File: config.mk
export PLATFORM = ihp-sg13g2
export DESIGN_NAME = rule110_frame_rx
export DESIGN_NICKNAME = d
export VERILOG_FILES = /design/src/rtl/rule110_frame_rx.sv
export SDC_FILE = /design/constraint.sdc
export NUM_CORES = 2
export LEC_CHECK = 0
export ABC_AREA = 1
export BUFFER_PORTS_ARGS = -buffer_cell sg13g2_buf_4
export CORE_ASPECT_RATIO = 0.5
export CORE_MARGIN = 20
export CORE_UTILIZATION = 55
export CTS_BUF_LIST = sg13g2_buf_8 sg13g2_buf_16
export DETAILED_ROUTE_END_ITERATION = 10
export PLACE_DENSITY_LB_ADDON = 0.1
export SYNTH_ARGS = -nofsm -noshare
export SYNTH_HDL_FRONTEND = slang
export SYNTH_SLANG_ARGS = --single-unit
File: constraint.sdc
create_clock -name clk -period 2.8 [get_ports clk]
set_clock_uncertainty 0.1 [all_clocks]
set_input_delay 0.28 -clock clk [delete_from_list [all_inputs] [get_ports clk]]
set_output_delay 0.28 -clock clk [all_outputs]
set_load 0.05 [all_outputs]
File: src/rtl/rule110_frame_rx.sv
// Rule 110 generation-stream receiver: deserializes 16-bit words into a 256-bit frame
// and optionally checks each frame against the Rule 110 successor of the previous one.

module rule110_cell (
  input  logic l,
  input  logic c,
  input  logic r,
  output logic n
);
  assign n = (l & c & ~r) | (~l & c) | (~c & r);
endmodule

module rule110_frame_rx #(
  parameter int WORD_W   = 16,
  parameter int WORDS    = 16,
  parameter int CHECK_EN = 1,
  localparam int FRAME_W = WORD_W * WORDS,
  localparam int IDX_W   = $clog2(WORDS)
) (
  input  logic               clk,
  input  logic               rst_n,
  input  logic [WORD_W-1:0]  word_in,
  input  logic               word_valid,
  input  logic               frame_start,
  output logic [FRAME_W-1:0] frame_out,
  output logic               frame_valid,
  output logic               chk_valid,
  output logic               chk_match,
  output logic [7:0]         chk_fail_cnt,
  output logic [15:0]        gen_cnt,
  output logic               sync_err,
  output logic               busy
);

  typedef enum logic {IDLE, RECV} state_t;

  typedef struct packed {
    logic               pend;
    logic [FRAME_W-1:0] exp;
  } chk_stage_t;

  localparam logic [IDX_W-1:0] LAST = IDX_W'(WORDS - 1);

  state_t                         state, state_nx;
  logic [IDX_W-1:0]               idx;
  logic [WORDS-1:0][WORD_W-1:0]   words_q;
  logic [FRAME_W-1:0]             frame_nx;
  logic [FRAME_W-1:0]             succ;
  logic                           have_prev;
  chk_stage_t                     chk_q;
  logic                           restart, accept, complete, sync_hit;

  // frame_out always holds the last completed frame, so it doubles as the history
  for (genvar i = 0; i < FRAME_W; i++) begin : g_cell
    rule110_cell u_cell (
      .l ((i == FRAME_W - 1) ? 1'b0 : frame_out[(i == FRAME_W - 1) ? i : i + 1]),
      .c (frame_out[i]),
      .r ((i == 0) ? 1'b0 : frame_out[(i == 0) ? 0 : i - 1]),
      .n (succ[i])
    );
  end

  assign frame_nx = {words_q[WORDS-1:1], word_in};
  assign busy     = (state == RECV);

  always_comb begin
    state_nx = state;
    restart  = 1'b0;
    accept   = 1'b0;
    complete = 1'b0;
    sync_hit = 1'b0;
    case (state)
      IDLE: begin
        if (word_valid && frame_start) begin
          restart  = 1'b1;
          state_nx = RECV;
        end
      end
      RECV: begin
        if (word_valid) begin
          if (frame_start) begin
            sync_hit = 1'b1;
            restart  = 1'b1;
          end else begin
            accept = 1'b1;
            if (idx == LAST) begin
              complete = 1'b1;
              state_nx = IDLE;
            end
          end
        end
      end
      default: state_nx = IDLE;
    endcase
  end

  always_ff @(posedge clk) begin
    if (!rst_n) begin
      state        <= IDLE;
      idx          <= '0;
      words_q      <= '0;
      have_prev    <= 1'b0;
      chk_q        <= '0;
      frame_out    <= '0;
      frame_valid  <= 1'b0;
      chk_valid    <= 1'b0;
      chk_match    <= 1'b0;
      chk_fail_cnt <= '0;
      gen_cnt      <= '0;
      sync_err     <= 1'b0;
    end else begin
      state       <= state_nx;
      frame_valid <= complete;
      sync_err    <= sync_hit;

      if (restart) begin
        words_q[WORDS-1] <= word_in;
        idx              <= IDX_W'(1);
      end else if (accept) begin
        words_q[LAST - idx] <= word_in;
        idx                 <= complete ? '0 : idx + IDX_W'(1);
      end

      // stage 1: latch the predicted successor of the outgoing frame
      chk_q.pend <= 1'b0;
      if (complete) begin
        frame_out  <= frame_nx;
        gen_cnt    <= gen_cnt + 16'd1;
        have_prev  <= 1'b1;
        chk_q.pend <= have_prev && (CHECK_EN != 0);
        chk_q.exp  <= succ;
      end

      // stage 2: compare against the frame now on frame_out
      chk_valid <= chk_q.pend;
      if (chk_q.pend) begin
        chk_match <= (frame_out == chk_q.exp);
        if ((frame_out != chk_q.exp) && (chk_fail_cnt != 8'hFF))
          chk_fail_cnt <= chk_fail_cnt + 8'd1;
      end
    end
  end

endmodule

==> results.py <==
metrics = {
    "synthesis": {
        "ys_ff_latch": 787,
        "avgSynthCellArea_sq_um": 14.6,
        "synthesis.area_sq_um": 75000,
        "yosysUniqueCellTypes": 24,
        "synth_warnings": 1,
        "yosysSeqAreaShare_pct": 51.4,
        "synthCells": 5151,
    },
    "clocking": {
        "root_buffer": "buf_16",
        "htreeDepth": 4,
        "cts_sinks": 787,
        "cts_inserted_buffers": 116,
        "clk_latency_ps": 360,
        "clock_path_buffers": 3,
        "clk_pin_slew_ps": 30,
        "cts_tree": "done",
    },
    "floorplan": {
        "fp.dieH_um": 301,
        "die_area_sq_um": 169000,
        "core_area_sq_um": 134000,
        "rows": 68,
        "initial_core_util_pct": 55.9,
        "io_pins": 305,
        "chipWidth_um": 562,
        "nWellTaps": 0,
    },
    "layout": {
        "utilization_pct": 65.8,
        "diodes": 0,
        "layout_commonest_cell": "o21ai_1",
        "drive_above_1_share_pct": 7.98,
        "syn_to_final_growth_pct": 17.7,
        "nets": 5973,
        "final_cell_mix": "o21ai_1, inv_1, dfrbpq_1, tiehi, nand2_1",
    },
    "grt": {
        "grt.busiest_layer": "Metal2",
        "gr-usage-metal2_pct": 30.7,
        "grt_use_metal3_pct": 23.0,
        "overflow": 0,
        "metal4_usage_pct": 0.176,
        "grt_pass1_wl_um": 255000,
        "grt_max_degree": 17,
        "grtUsageTotal_pct": 13.3,
        "antenna_found_initial": 0,
        "grt_pass1_vias": 32400,
    },
    "timing": {
        "hold_viol": 0,
        "max_clock_freq_mhz": 385,
        "maxSlewHeadroom_pct": 71.9,
        "finalSetupTns_ps": 0,
        "rsz0062_at_grt": "no",
        "finalMaxSlewViolations": 0,
        "drv_fanout": 1,
        "worst_pin_slew_ps": 705,
        "fin_crit_sh_pct": 92.8,
        "finalSetupViolations": 0,
        "period_needed_ps": 2600,
    },
    "setup_path": {
        "path_cells": "xnor2_1 -> nand2_1 -> nor2_1 -> nand3_1 -> nor2_1 -> nand2_1 -> nor2_1 -> nand2_1 -> nor2_1 -> buf_1 -> nor3_1 -> nor2_1 -> nor2_1",
        "cp.depth": 13,
        "crit_buf_inv": 1,
        "critPathMaxStageDelay_ps": 590,
        "reg2regPathDepth": 13,
        "cp_common_cell": "nor2_1",
        "crit_path_end_kind": "register",
        "criticalPathCategory": "register to register",
        "cp.arrival_ps": 2740,
        "worstPathRequired_ps": 2940,
        "path_max_fanout": 6,
        "crit_family": "simple AND/OR/NAND/NOR gates",
        "start_kind": "register",
        "cp_slowest_cell": "xnor2_1",
    },
    "placed_design": {
        "place_congestion": 0.519,
        "portBuffers": 304,
        "dpl.hpwl_um": 142000,
    },
    "detailed_routing": {
        "drtPass1Iterations": 5,
        "dr_total_vias": 32600,
        "drtIter0Drc": 1672,
        "drc": 0,
        "ant_nets": 0,
        "routed_wl_um": 178000,
        "wl_per_cell_um": 29.8,
        "avgViaCountPerCell": 5.47,
    },
    "hold_path": {
        "min_path_cells": 3,
        "hp-class": "input port to register",
    },
    "run_status": {
        "status": "finished, violations left",
        "violations": "max-fanout violations",
    },
    "power": {
        "p_per_area_nw_per_um2": 295,
        "p_leak_nw": 3360,
        "peakVddDrop_mv": 11.4,
    },
    "run": {
        "cap_violations": 0,
    },
}
==> tightest hold or removal path: stages <==
cell and delay (ps):
buf_4 100, inv_1 40, a21oi_1 50
==> cells by family (layout without fill, tap and decap cells) <==
kind of cell	count (synthesis)	after routing	share of synthesized area, %
and+or+nand+nor	1027	1027	10.3
xor gates and xnor gates	499	499	9.66
AOI/OAI and AO/OA	1265	1265	15.3
other	1	787	0.00968
buffers and inverters	1572	1600	13.3
DFF	787	787	51.4
==> state kept, by name, summed over array words and instances, names as in the netlist <==
register      count
busy              1
chk_valid         1
frame_nx        240
frame_valid       1
chk_q           257
chk_match         1
sync_err          1
have_prev         1
idx               4
frame_out       256
chk_fail_cnt      8
gen_cnt          16
==> repair_timing <==
| item | in CTS | in global routing |
|---|---|---|
| hold buffers | 12 | 0 |
| gates resized for setup | 0 | 0 |
| setup buffers | 0 | 0 |
| endpoints found under the hold margin | 12 | 0 |
==> cells in the mapped netlist (all sizes together) <==
| master | n | share of area [%] |
|---|---|---|
| nand3 | 28 | 0.34 |
| nor4 | 1 | 0.029 |
| tiehi | 1 | 0.0097 |
| and3 | 1 | 0.017 |
| o21ai | 1009 | 12 |
| nor2b | 29 | 0.36 |
| nor2 | 180 | 1.8 |
| buf | 757 | 7.4 |
| nand2b | 37 | 0.45 |
| nand2 | 721 | 7.0 |
| inv | 815 | 5.9 |
| xor2 | 72 | 1.4 |
| and2 | 4 | 0.048 |
| nand4 | 2 | 0.029 |
| xnor2 | 427 | 8.3 |
| dfrbpq | 787 | 51 |
| a21oi | 256 | 3.1 |
| nor3 | 24 | 0.29 |
==> power by group <==
group          switching (W)  internal (W)  total [W]
Combinational       0.000424     0.0000879   0.000512
Sequential         0.0000101        0.0153     0.0153
Clock                0.00351       0.00673     0.0102
Total                0.00394        0.0221     0.0260
==> metal layers <==
layer   share of wire [%]  wire length [um]  up-vias
Metal1                  -                 -    17000
Metal4                3.4              5980       14
Metal2                 49             86300    14800
Metal3                 48             85100      788
Metal5               0.25               446        -
==> final timing paths <==
path                                     from              end  slack (ps)
worst min-delay path               word_in[4]    frame_nx[244]          70
worst max-delay path            frame_out[56]  chk_fail_cnt[1]         200
worst max register to register  frame_out[56]  chk_fail_cnt[1]         200
worst min register to register   frame_nx[29]    frame_out[29]         180
==> per-stage QoR <==
stage | instances | setup slack, ps | hold slack [ps] | total power (W) | area, sq um
2_1_floorplan | 5937 | 1160 | 158 | 0.0157 | 80700
3_3_place_gp | 5822 | 188 | 171 | 0.0159 | 82200
3_5_place_dp | 5823 | 228 | 175 | 0.0159 | 82200
4_1_cts | 5965 | 200 | 5.12 | 0.0260 | 88300
5_1_grt | 5965 | 6.55 | 23.3 | 0.0265 | 88300
6_report | 5965 | 200 | 65.9 | 0.0260 | 88300
==> cell type report <==
cell class                      count  area [sq um]
Fill cell                        6720         45900
Sequential cell                   787         38600
Multi-Input combinational cell   2791         26500
Timing Repair Buffer              655          7190
Clock buffer                      130          5900
Tie cell                          787          5710
Inverter                          815          4440
(Power assumes the default switching activity.)
